### config.mk
export PLATFORM = ihp-sg13g2
export DESIGN_NAME = axi4_lite_rf_bridge_flat
export DESIGN_NICKNAME = d
export VERILOG_FILES = /design/src/rtl/axi4_lite_rf_bridge_if.sv /design/src/rtl/axi4_lite_rf_bridge.sv /design/src/flat_wrapper.sv
export SDC_FILE = /design/constraint.sdc
export NUM_CORES = 1
export LEC_CHECK = 0
export ABC_CLOCK_PERIOD_IN_PS = 1100
export BUFFER_PORTS_ARGS = -buffer_cell sg13g2_buf_2
export CORE_MARGIN = 20
export CORE_UTILIZATION = 30
export CTS_CLUSTER_DIAMETER = 200
export DETAILED_ROUTE_END_ITERATION = 7
export RECOVER_POWER = 100
export SLEW_MARGIN = 15
export SYNTH_ARGS = -nofsm -noshare
export SYNTH_HDL_FRONTEND = slang
export SYNTH_SLANG_ARGS = --single-unit
### constraint.sdc
create_clock -name clk -period 1.1 [get_ports clk]
set_input_delay 0.275 -clock clk [delete_from_list [all_inputs] [get_ports clk]]
set_output_delay 0.275 -clock clk [all_outputs]
set_load 0.005 [all_outputs]
### src/rtl/axi4_lite_rf_bridge_if.sv
// AXI4-Lite slave-side bus bundle for axi4_lite_rf_bridge.
// Handshake rule on every channel: a transfer happens on the rising clk edge where VALID and READY are both high;
// once VALID is raised, VALID and its payload stay stable until that edge, and READY may change freely.
interface axi4_lite_rf_bridge_if #(
    parameter int NMBROFDATABITS = 32,
    parameter int NMBROFADDRBITS = 7
);
    logic [NMBROFADDRBITS-1:0]   s_axi_awaddr;
    logic                        s_axi_awvalid;
    logic                        s_axi_awready;
    logic [NMBROFDATABITS-1:0]   s_axi_wdata;
    logic [NMBROFDATABITS/8-1:0] s_axi_wstrb;
    logic                        s_axi_wvalid;
    logic                        s_axi_wready;
    logic [1:0]                  s_axi_bresp;
    logic                        s_axi_bvalid;
    logic                        s_axi_bready;
    logic [NMBROFADDRBITS-1:0]   s_axi_araddr;
    logic                        s_axi_arvalid;
    logic                        s_axi_arready;
    logic [NMBROFDATABITS-1:0]   s_axi_rdata;
    logic [1:0]                  s_axi_rresp;
    logic                        s_axi_rvalid;
    logic                        s_axi_rready;

    modport master (
        output s_axi_awaddr, s_axi_awvalid, s_axi_wdata, s_axi_wstrb, s_axi_wvalid,
               s_axi_bready, s_axi_araddr, s_axi_arvalid, s_axi_rready,
        input  s_axi_awready, s_axi_wready, s_axi_bresp, s_axi_bvalid,
               s_axi_arready, s_axi_rdata, s_axi_rresp, s_axi_rvalid
    );

    modport slave (
        input  s_axi_awaddr, s_axi_awvalid, s_axi_wdata, s_axi_wstrb, s_axi_wvalid,
               s_axi_bready, s_axi_araddr, s_axi_arvalid, s_axi_rready,
        output s_axi_awready, s_axi_wready, s_axi_bresp, s_axi_bvalid,
               s_axi_arready, s_axi_rdata, s_axi_rresp, s_axi_rvalid
    );
endinterface

### src/rtl/axi4_lite_rf_bridge.sv
// AXI4-Lite slave that turns one read or write at a time into single-cycle register-file strobes.
// Optional: define AXIL_ADDR_DECERR_EN to answer word addresses >= 16 with SLVERR and no strobe.
module axi4_lite_rf_bridge #(
    parameter int NMBROFDATABITS = 32,
    parameter int NMBROFADDRBITS = 7
) (
    input  logic                        clk,
    input  logic                        reset,
    axi4_lite_rf_bridge_if.slave        axi,
    output logic                        rf_wr_en,
    output logic [NMBROFADDRBITS-3:0]   rf_wr_addr,
    output logic [NMBROFDATABITS-1:0]   rf_wr_data,
    output logic                        rf_rd_en,
    output logic [NMBROFADDRBITS-3:0]   rf_rd_addr,
    input  logic [NMBROFDATABITS-1:0]   rf_rd_data,
    input  logic                        rf_data_valid,
    output logic [2:0]                  dbg_state
);
    localparam int WA = NMBROFADDRBITS - 2;
    localparam int DW = NMBROFDATABITS;
    localparam int SW = NMBROFDATABITS / 8;

    typedef enum logic [2:0] {
        IDLE      = 3'd0,
        WR_STROBE = 3'd1,
        WR_RESP   = 3'd2,
        RD_STROBE = 3'd3,
        RD_WAIT   = 3'd4,
        RD_RESP   = 3'd5
    } state_t;

    state_t          state, state_next;
    logic            active;
    logic            aw_full, w_full, ar_full;
    logic [WA-1:0]   aw_word, ar_word;
    logic [DW-1:0]   w_data;
    logic [SW-1:0]   w_strb;
    logic [WA-1:0]   wr_addr_q, rd_addr_q;
    logic [DW-1:0]   wr_data_q, rdata_q;
    logic            wr_err_q, rd_err_q;
    logic            last_rd;
    logic            aw_ready, w_ready, ar_ready;
    logic            wr_pend, rd_pend;
    logic            take_wr, take_rd;
    logic            wr_dec, rd_dec;
    logic            unused_low_bits;

    // READY is held low while in reset and for the first cycle after release.
    assign aw_ready = active & ~aw_full;
    assign w_ready  = active & ~w_full;
    assign ar_ready = active & ~ar_full;
    assign wr_pend  = aw_full & w_full;
    assign rd_pend  = ar_full;

`ifdef AXIL_ADDR_DECERR_EN
    assign wr_dec = (aw_word >= WA'(16));
    assign rd_dec = (ar_word >= WA'(16));
`else
    assign wr_dec = 1'b0;
    assign rd_dec = 1'b0;
`endif

    assign unused_low_bits = ^{axi.s_axi_awaddr[1:0], axi.s_axi_araddr[1:0]};

    always_comb begin
        state_next = state;
        take_wr    = 1'b0;
        take_rd    = 1'b0;
        rf_wr_en   = 1'b0;
        rf_rd_en   = 1'b0;
        case (state)
            IDLE: begin
                // Round-robin: a write wins a tie only if the read was served last.
                if (wr_pend && (!rd_pend || last_rd)) begin
                    take_wr    = 1'b1;
                    state_next = WR_STROBE;
                end else if (rd_pend) begin
                    take_rd    = 1'b1;
                    state_next = RD_STROBE;
                end
            end
            WR_STROBE: begin
                rf_wr_en   = ~wr_err_q;
                state_next = WR_RESP;
            end
            WR_RESP: begin
                if (axi.s_axi_bready) state_next = IDLE;
            end
            RD_STROBE: begin
                rf_rd_en   = ~rd_err_q;
                state_next = RD_WAIT;
            end
            RD_WAIT: begin
                if (rd_err_q || rf_data_valid) state_next = RD_RESP;
            end
            RD_RESP: begin
                if (axi.s_axi_rready) state_next = IDLE;
            end
            default: state_next = IDLE;
        endcase
    end

    always_ff @(posedge clk or negedge reset) begin
        if (!reset) begin
            state     <= IDLE;
            active    <= 1'b0;
            aw_full   <= 1'b0;
            w_full    <= 1'b0;
            ar_full   <= 1'b0;
            aw_word   <= '0;
            ar_word   <= '0;
            w_data    <= '0;
            w_strb    <= '0;
            wr_addr_q <= '0;
            wr_data_q <= '0;
            rd_addr_q <= '0;
            rdata_q   <= '0;
            wr_err_q  <= 1'b0;
            rd_err_q  <= 1'b0;
            last_rd   <= 1'b1;
        end else begin
            state  <= state_next;
            active <= 1'b1;

            if (axi.s_axi_awvalid && aw_ready) begin
                aw_full <= 1'b1;
                aw_word <= axi.s_axi_awaddr[NMBROFADDRBITS-1:2];
            end else if (take_wr) begin
                aw_full <= 1'b0;
            end

            if (axi.s_axi_wvalid && w_ready) begin
                w_full <= 1'b1;
                w_data <= axi.s_axi_wdata;
                w_strb <= axi.s_axi_wstrb;
            end else if (take_wr) begin
                w_full <= 1'b0;
            end

            if (axi.s_axi_arvalid && ar_ready) begin
                ar_full <= 1'b1;
                ar_word <= axi.s_axi_araddr[NMBROFADDRBITS-1:2];
            end else if (take_rd) begin
                ar_full <= 1'b0;
            end

            if (take_wr) begin
                wr_addr_q <= aw_word;
                wr_data_q <= w_data;
                wr_err_q  <= (w_strb != '1) | wr_dec;
                last_rd   <= 1'b0;
            end

            if (take_rd) begin
                rd_addr_q <= ar_word;
                rd_err_q  <= rd_dec;
                last_rd   <= 1'b1;
            end

            // The file drops its output after one cycle, so the return must be latched here.
            if (state == RD_WAIT) begin
                if (rd_err_q)           rdata_q <= '0;
                else if (rf_data_valid) rdata_q <= rf_rd_data;
            end
        end
    end

    assign axi.s_axi_awready = aw_ready;
    assign axi.s_axi_wready  = w_ready;
    assign axi.s_axi_arready = ar_ready;
    assign axi.s_axi_bvalid  = (state == WR_RESP);
    assign axi.s_axi_bresp   = wr_err_q ? 2'b10 : 2'b00;
    assign axi.s_axi_rvalid  = (state == RD_RESP);
    assign axi.s_axi_rresp   = rd_err_q ? 2'b10 : 2'b00;
    assign axi.s_axi_rdata   = rdata_q;

    assign rf_wr_addr = wr_addr_q;
    assign rf_wr_data = wr_data_q;
    assign rf_rd_addr = rd_addr_q;
    assign dbg_state  = state;
endmodule

### src/flat_wrapper.sv
// flat-port wrapper written by rule: the top's interface ports become plain ports
module axi4_lite_rf_bridge_flat 
#(
    parameter int NMBROFDATABITS = 32,
    parameter int NMBROFADDRBITS = 7
)
  (clk, reset, rf_wr_en, rf_wr_addr, rf_wr_data, rf_rd_en, rf_rd_addr, rf_rd_data, rf_data_valid, dbg_state, axi_s_axi_awaddr, axi_s_axi_awvalid, axi_s_axi_wdata, axi_s_axi_wstrb, axi_s_axi_wvalid, axi_s_axi_bready, axi_s_axi_araddr, axi_s_axi_arvalid, axi_s_axi_rready, axi_s_axi_awready, axi_s_axi_wready, axi_s_axi_bresp, axi_s_axi_bvalid, axi_s_axi_arready, axi_s_axi_rdata, axi_s_axi_rresp, axi_s_axi_rvalid);
  axi4_lite_rf_bridge_if #(.NMBROFDATABITS(NMBROFDATABITS), .NMBROFADDRBITS(NMBROFADDRBITS)) axi_i ();
  input  logic clk;
  input  logic reset;
  output logic rf_wr_en;
  output logic [NMBROFADDRBITS-3:0] rf_wr_addr;
  output logic [NMBROFDATABITS-1:0] rf_wr_data;
  output logic rf_rd_en;
  output logic [NMBROFADDRBITS-3:0] rf_rd_addr;
  input  logic [NMBROFDATABITS-1:0] rf_rd_data;
  input  logic rf_data_valid;
  output logic [2:0] dbg_state;
  input wire logic [$bits(axi_i.s_axi_awaddr)-1:0] axi_s_axi_awaddr;
  input wire logic [$bits(axi_i.s_axi_awvalid)-1:0] axi_s_axi_awvalid;
  input wire logic [$bits(axi_i.s_axi_wdata)-1:0] axi_s_axi_wdata;
  input wire logic [$bits(axi_i.s_axi_wstrb)-1:0] axi_s_axi_wstrb;
  input wire logic [$bits(axi_i.s_axi_wvalid)-1:0] axi_s_axi_wvalid;
  input wire logic [$bits(axi_i.s_axi_bready)-1:0] axi_s_axi_bready;
  input wire logic [$bits(axi_i.s_axi_araddr)-1:0] axi_s_axi_araddr;
  input wire logic [$bits(axi_i.s_axi_arvalid)-1:0] axi_s_axi_arvalid;
  input wire logic [$bits(axi_i.s_axi_rready)-1:0] axi_s_axi_rready;
  output wire logic [$bits(axi_i.s_axi_awready)-1:0] axi_s_axi_awready;
  output wire logic [$bits(axi_i.s_axi_wready)-1:0] axi_s_axi_wready;
  output wire logic [$bits(axi_i.s_axi_bresp)-1:0] axi_s_axi_bresp;
  output wire logic [$bits(axi_i.s_axi_bvalid)-1:0] axi_s_axi_bvalid;
  output wire logic [$bits(axi_i.s_axi_arready)-1:0] axi_s_axi_arready;
  output wire logic [$bits(axi_i.s_axi_rdata)-1:0] axi_s_axi_rdata;
  output wire logic [$bits(axi_i.s_axi_rresp)-1:0] axi_s_axi_rresp;
  output wire logic [$bits(axi_i.s_axi_rvalid)-1:0] axi_s_axi_rvalid;
  assign axi_i.s_axi_awaddr = axi_s_axi_awaddr;
  assign axi_i.s_axi_awvalid = axi_s_axi_awvalid;
  assign axi_i.s_axi_wdata = axi_s_axi_wdata;
  assign axi_i.s_axi_wstrb = axi_s_axi_wstrb;
  assign axi_i.s_axi_wvalid = axi_s_axi_wvalid;
  assign axi_i.s_axi_bready = axi_s_axi_bready;
  assign axi_i.s_axi_araddr = axi_s_axi_araddr;
  assign axi_i.s_axi_arvalid = axi_s_axi_arvalid;
  assign axi_i.s_axi_rready = axi_s_axi_rready;
  assign axi_s_axi_awready = axi_i.s_axi_awready;
  assign axi_s_axi_wready = axi_i.s_axi_wready;
  assign axi_s_axi_bresp = axi_i.s_axi_bresp;
  assign axi_s_axi_bvalid = axi_i.s_axi_bvalid;
  assign axi_s_axi_arready = axi_i.s_axi_arready;
  assign axi_s_axi_rdata = axi_i.s_axi_rdata;
  assign axi_s_axi_rresp = axi_i.s_axi_rresp;
  assign axi_s_axi_rvalid = axi_i.s_axi_rvalid;
  axi4_lite_rf_bridge #(.NMBROFDATABITS(NMBROFDATABITS), .NMBROFADDRBITS(NMBROFADDRBITS)) u_core (.clk(clk), .reset(reset), .axi(axi_i), .rf_wr_en(rf_wr_en), .rf_wr_addr(rf_wr_addr), .rf_wr_data(rf_wr_data), .rf_rd_en(rf_rd_en), .rf_rd_addr(rf_rd_addr), .rf_rd_data(rf_rd_data), .rf_data_valid(rf_data_valid), .dbg_state(dbg_state));
endmodule
### Word level (Yosys, flattened, before mapping)

Index checks and enable logic that the tools add are counted.

| operators by class | value |
|---|---|
| bitwise gates (word level) | 8 |
| mux-type cells | 21 |
| eq/ne operators | 10 |
| reduce and logical (&&, ||, !) cells | 13 |

Operators by type and width:

| cell | number |
|---|---|
| two-way mux 32 bit | 1 |
| one-hot mux 3 bit (6 select lines) | 1 |
| two-way mux 3 bit | 5 |
| two-way mux 1 bit | 13 |
| nonzero test 2 bit | 4 |
| equality test 3 x 2 -> 1 bit (second input constant) | 2 |
| equality test 3 bit (second input constant) | 2 |
| AND 1 bit | 4 |
| logical AND 1 bit | 4 |
| inequality test 2 bit (second input constant) | 2 |
| inequality test 4 bit (second input constant) | 1 |
| inverter 1 bit | 4 |
| AND reduction 4 bit | 1 |
| equality test 3 x 1 -> 1 bit (second input constant) | 1 |
| zero test 3 bit | 1 |
| inequality test 3 x 1 -> 1 bit (second input constant) | 1 |
| two-way mux 2 bit | 1 |
| inequality test 2 x 1 -> 1 bit (second input constant) | 1 |
| AND reduction 2 bit | 1 |
| zero test 1 bit | 1 |
| logical OR 1 bit | 1 |

| word-level totals | value |
|---|---|
| logic and storage cells | 67 |
| input bits | 90 |
| output and inout bits | 88 |
| bits in registers | 129 |

### Depth between registers and ports, before layout

| logic depth | value |
|---|---|
| depth in word-level cells | 7 |
| depth in mapped cells | 6 |

### Least setup slack after synthesis

OpenSTA, ideal clock, no wires.

| path | value |
|---|---|
| kind | flip-flop to flip-flop |
| start point | register u_core.state[1] (netlist: u_core.dbg_state[1]) |
| end point | register u_core.wr_data_q[10] (netlist: u_core.rf_wr_data[10]) |
| data required time | 0.982 ns |
| clock period less this slack | 0.938 ns |
| cell stages (with the launch flop) | 6 |
| setup slack | 0.162 ns |
| arrival | 0.820 ns |
| path through | dfrbpq_1 -> nor3_2 -> nand4_1 -> buf_4 -> buf_4 -> mux2_1 |

| between the ends | value |
|---|---|
| word-level cells in the longest chain between the ends | 2 |

Ends and longest elaborated chain:

| item | RTL line | RTL |
|---|---|---|
| from (decl) | axi4_lite_rf_bridge.sv:32 | `state_t state, state_next;` |
| from (signal assigned) | axi4_lite_rf_bridge.sv:122 | `state <= state_next;` |
| zero test 3 bit | axi4_lite_rf_bridge.sv:71 | `case (state)` |
| two-way mux 1 bit | axi4_lite_rf_bridge.sv:71 |  |
| to (signal assigned) | axi4_lite_rf_bridge.sv:149 | `wr_data_q <= w_data;` |
| to (decl) | axi4_lite_rf_bridge.sv:39 | `logic [DW-1:0] wr_data_q, rdata_q;` |

No other way between the ends.
A chain may end at the register's enable or synchronous reset.

### Worst setup path in the final report

| path | value |
|---|---|
| start point | register u_core.state[1] (netlist: u_core.dbg_state[1]) |
| end point | output port rf_wr_en |

| between the ends | value |
|---|---|
| word-level cells in the longest chain between the ends | 2 |

Ends and longest elaborated chain:

| item | RTL line | RTL |
|---|---|---|
| equality test 3 x 1 -> 1 bit | axi4_lite_rf_bridge.sv:71 |  |
| two-way mux 1 bit | axi4_lite_rf_bridge.sv:71 |  |
| to (decl) | flat_wrapper.sv:11 | `output logic rf_wr_en;` |

No other way between the ends.

==> out/metrics.yaml <==
route:
  wl_metal2_um: 9520
  firstDrtPassIters: 4
  ant_nets: 0
  viasPerCell: 5.466
  highest_layer: "Metal4"
  wl_per_cell_um: 32.23
  drc: 0
  vias: 3192
  dr.first_iter.drc_count: 105
  wl_um: 18820
  wl_metal3_um: 9250
  wl_metal4_um: 51
layout:
  final_nets: 675
  regArea_um2: 6329
  syn_to_final_growth_pct: 40.25
  multi_input_area_um2: 2584
  drive_above_1_share: 0.4401
  n_antenna_cell: 0
  nFillCells: 1715
  design_area_um2: 12840
clock_tree:
  clkLatencyLatePin_ns: 0.36
  cts_sinks: 129
  clkTransAtPathRegs_ns: 0.02
  cts_root_buf: "buf_8"
  cts_buffers: 49
  cts_tree: "done"
  cts_buffer_depth: 3
  ctsHoldBuffers: 0
  htreeDepth: 5
critical_path:
  crit_path_top_delay_cell: "dfrbpq_2"
  worstPathRequired_ns: 0.82
  slowest_delay_ns: 0.19
  worstRegToRegCells: 6
  critical_path.cell_chain: "buf_8, nor4_2, buf_2"
  crit_type: "reg2out"
  end_kind: "output pin"
  worstPathMaxFanout: 6
  r2r_slack_ns: -0.02
  worst_r2r_startpoint: "u_core.dbg_state[0]"
  worst_setup_path_start_kind: "flip-flop"
  rr_endpoint: "u_core.rf_wr_data[24]"
  cp.arrival_ns: 0.89
timing:
  drv_fanout: 1
  skew_ns: 0.002930
  hold_viol: 0
  post-route-period-util: 1.063
  period_needed_ns: 1.169
  max_freq_mhz: 855.4
  setup_viol: 29
  grt_setup_unrepaired: "yes"
  tightestPinTransition_ns: 0.2244
  slew_viol_final: 0
  tns_ns: -0.3151
  worst_slack_ns: -0.06904
  slew-limit-headroom: 0.9105
logic_synthesis:
  ys_types: 25
  syn_area_um2: 9152
  yosysTopAreaCell: "dfrbpq_1"
  synth_top_area_share: 0.6905
  syn_avg_cell_area_um2: 29.52
  ys_seq_area_frac: 0.6905
  synth-main-ff-cell: "dfrbpq_1"
  ys_ff_latch: 129
  netlist_instances: 310
  yosysWarnings: 1
  synthTopCellsByArea: "dfrbpq_1 (69%), mux2_1 (24%), buf_8 (1.5%), nand2_1 (1.0%), buf_4 (0.95%)"
floorplan:
  rows: 45
  taps: 0
  io_pins: 178
  die_w_um: 214.7
  core-area_um2: 29640
  die_h_um: 214.7
  start_util: 0.3088
  dieArea_um2: 46080
grt:
  grtUsageTotal: 0.05483
  grt_antenna_before_repair: 0
  grt_pass1_vias: 3760
  grt_max_degree: 17
  grt_overflow: 0
  grt_pass1_wl_um: 27840
place:
  place.gp.congestion: 0.5376
  hpwl_um: 14640
  place_area_um2: 10960
  portBuffers: 170
  dp_slack_ns: 0.03996
power:
  switching_share: 0.1894
  p_per_area_nw_per_um2: 1599
  ir_drop_mv: 28.34
  pwr-share-comb: 0.206
  p_sw_w: 0.003888
  clockPowerShare: 0.292
  seqPwrFrac: 0.503
  intPower_w: 0.01664
  power.static_leakage_nw: 1167
min_path:
  hold_path_startpoint: "rf_rd_data[24]"
  whs_path_depth: 2
  min_path_type: "in2reg"
  min_to: "u_core.axi.s_axi_rdata[24]"
run:
  drv_cap: 0
run_status:
  violations: "max-fanout violations, negative setup slack"
  run_status: "complete, but fails checks"
synth_stat cells, types with 2 or more instances:
cell and instances:
nor2_1 4, buf_1 4, or2_1 2, and2_1 2, buf_8 6, dfrbpq_1 129
nand2_1 13, nand4_1 2, mux2_1 121, nor2b_1 3, nand2b_1 2, inv_1 3
buf_4 6, o21ai_1 2
cell type report:
type / instances / share of cell area
clock inverters: 1 / 0.0004241
tie cells: 4 / 0.002262
multi-input cells: 160 / 0.2013
inverters: 3 / 0.001414
flip-flops and latches: 129 / 0.4931
repair buffers: 238 / 0.1843
clock buffers: 49 / 0.1172
critical path: cells and delay by family (launching register included):
family / cells / cell delay, ns
and+or+nand+nor: 1 / 0.15
DFF: 1 / 0.19
buffers and inverters: 2 / 0.19
what timing repair did:
item                       CTS  global route
setup endpoints to repair    8            44
pin swaps                    5             4
resized for setup           23            19
setup buffers                9             9
worst max-delay path by stage:
stage / start / end / slack, ns / cells after the start
after global routing: u_core.dbg_state[2] / rf_wr_en / -0.14 / 3
after CTS: u_core.dbg_state[2] / rf_wr_en / -0.09 / 3
after global placement: u_core.dbg_state[1] / u_core.rf_wr_data[7] / 0.04 / 5
final: u_core.dbg_state[1] / rf_wr_en / -0.07 / 3
after floorplan: u_core.dbg_state[1] / u_core.rf_wr_data[10] / 0.16 / 5
after detailed placement: u_core.dbg_state[1] / u_core.rf_wr_data[4] / 0.04 / 5
cells in the final DEF, fill, tap and decap left out, drive strengths merged:
cell / n
buf: 287
dfrbpq: 129
mux2: 121
nand2: 13
nor2: 5
inv: 4
nor2b: 3
tielo: 3
nor3: 2
and2: 2
nand4: 2
nand2b: 2
or2: 2
o21ai: 2
nor4: 1
nand3: 1
a21o: 1
a221oi: 1
a22oi: 1
a21oi: 1
tiehi: 1
through the flow:
stage / hold slack, ns / std cells / power, W / utilization
6_report: 0.1017 / 584 / 0.02053 / 0.4331
2_1_floorplan: 0.2660 / 312 / 0.01229 / -
4_1_cts: 0.07730 / 576 / 0.02048 / 0.4271
5_1_grt: 0.07665 / 584 / 0.02148 / 0.4331
3_3_place_gp: 0.2817 / 517 / 0.01407 / 0.3697
3_5_place_dp: 0.2790 / 517 / 0.01421 / 0.3697
cells by family after synthesis:
family          share of synthesized area
mux                                0.2399
simple gates                      0.03093
compound gates                   0.007133
other cells                      0.001586
flops                              0.6905
buf+inv                           0.02994
power by group through the flow:
stage | Combinational, W | Clock [W] | Sequential [W]
6_report | 0.00422 | 0.00599 | 0.0103
2_1_floorplan | 0.00208 | 0 | 0.0102
3_5_place_dp | 0.00384 | 0 | 0.0104
3_3_place_gp | 0.00378 | 0 | 0.0103
4_1_cts | 0.00402 | 0.00610 | 0.0104
5_1_grt | 0.00461 | 0.00633 | 0.0105
registers in the layout, summed over array words and instances (netlist names):
| name | count |
|---|---|
| u_core.last_rd | 1 |
| u_core.w_strb | 4 |
| u_core.axi.s_axi_rdata | 32 |
| u_core.w_full | 1 |
| u_core.aw_full | 1 |
| u_core.active | 1 |
| u_core.ar_full | 1 |
| u_core.rf_rd_addr | 5 |
| u_core.wr_err_q | 1 |
| u_core.w_data | 32 |
| u_core.rf_wr_addr | 5 |
| u_core.aw_word | 5 |
| u_core.ar_word | 5 |
| u_core.rf_wr_data | 32 |
| u_core.dbg_state | 3 |
layer usage:
layer / global-route usage / vias up
Metal1: - / 1741
Metal4: 0 / 0
Metal2: 0.1283 / 1437
Metal3: 0.09433 / 14
Metal5: 0 / -
Note: power is estimated with default switching activity, not from simulation.
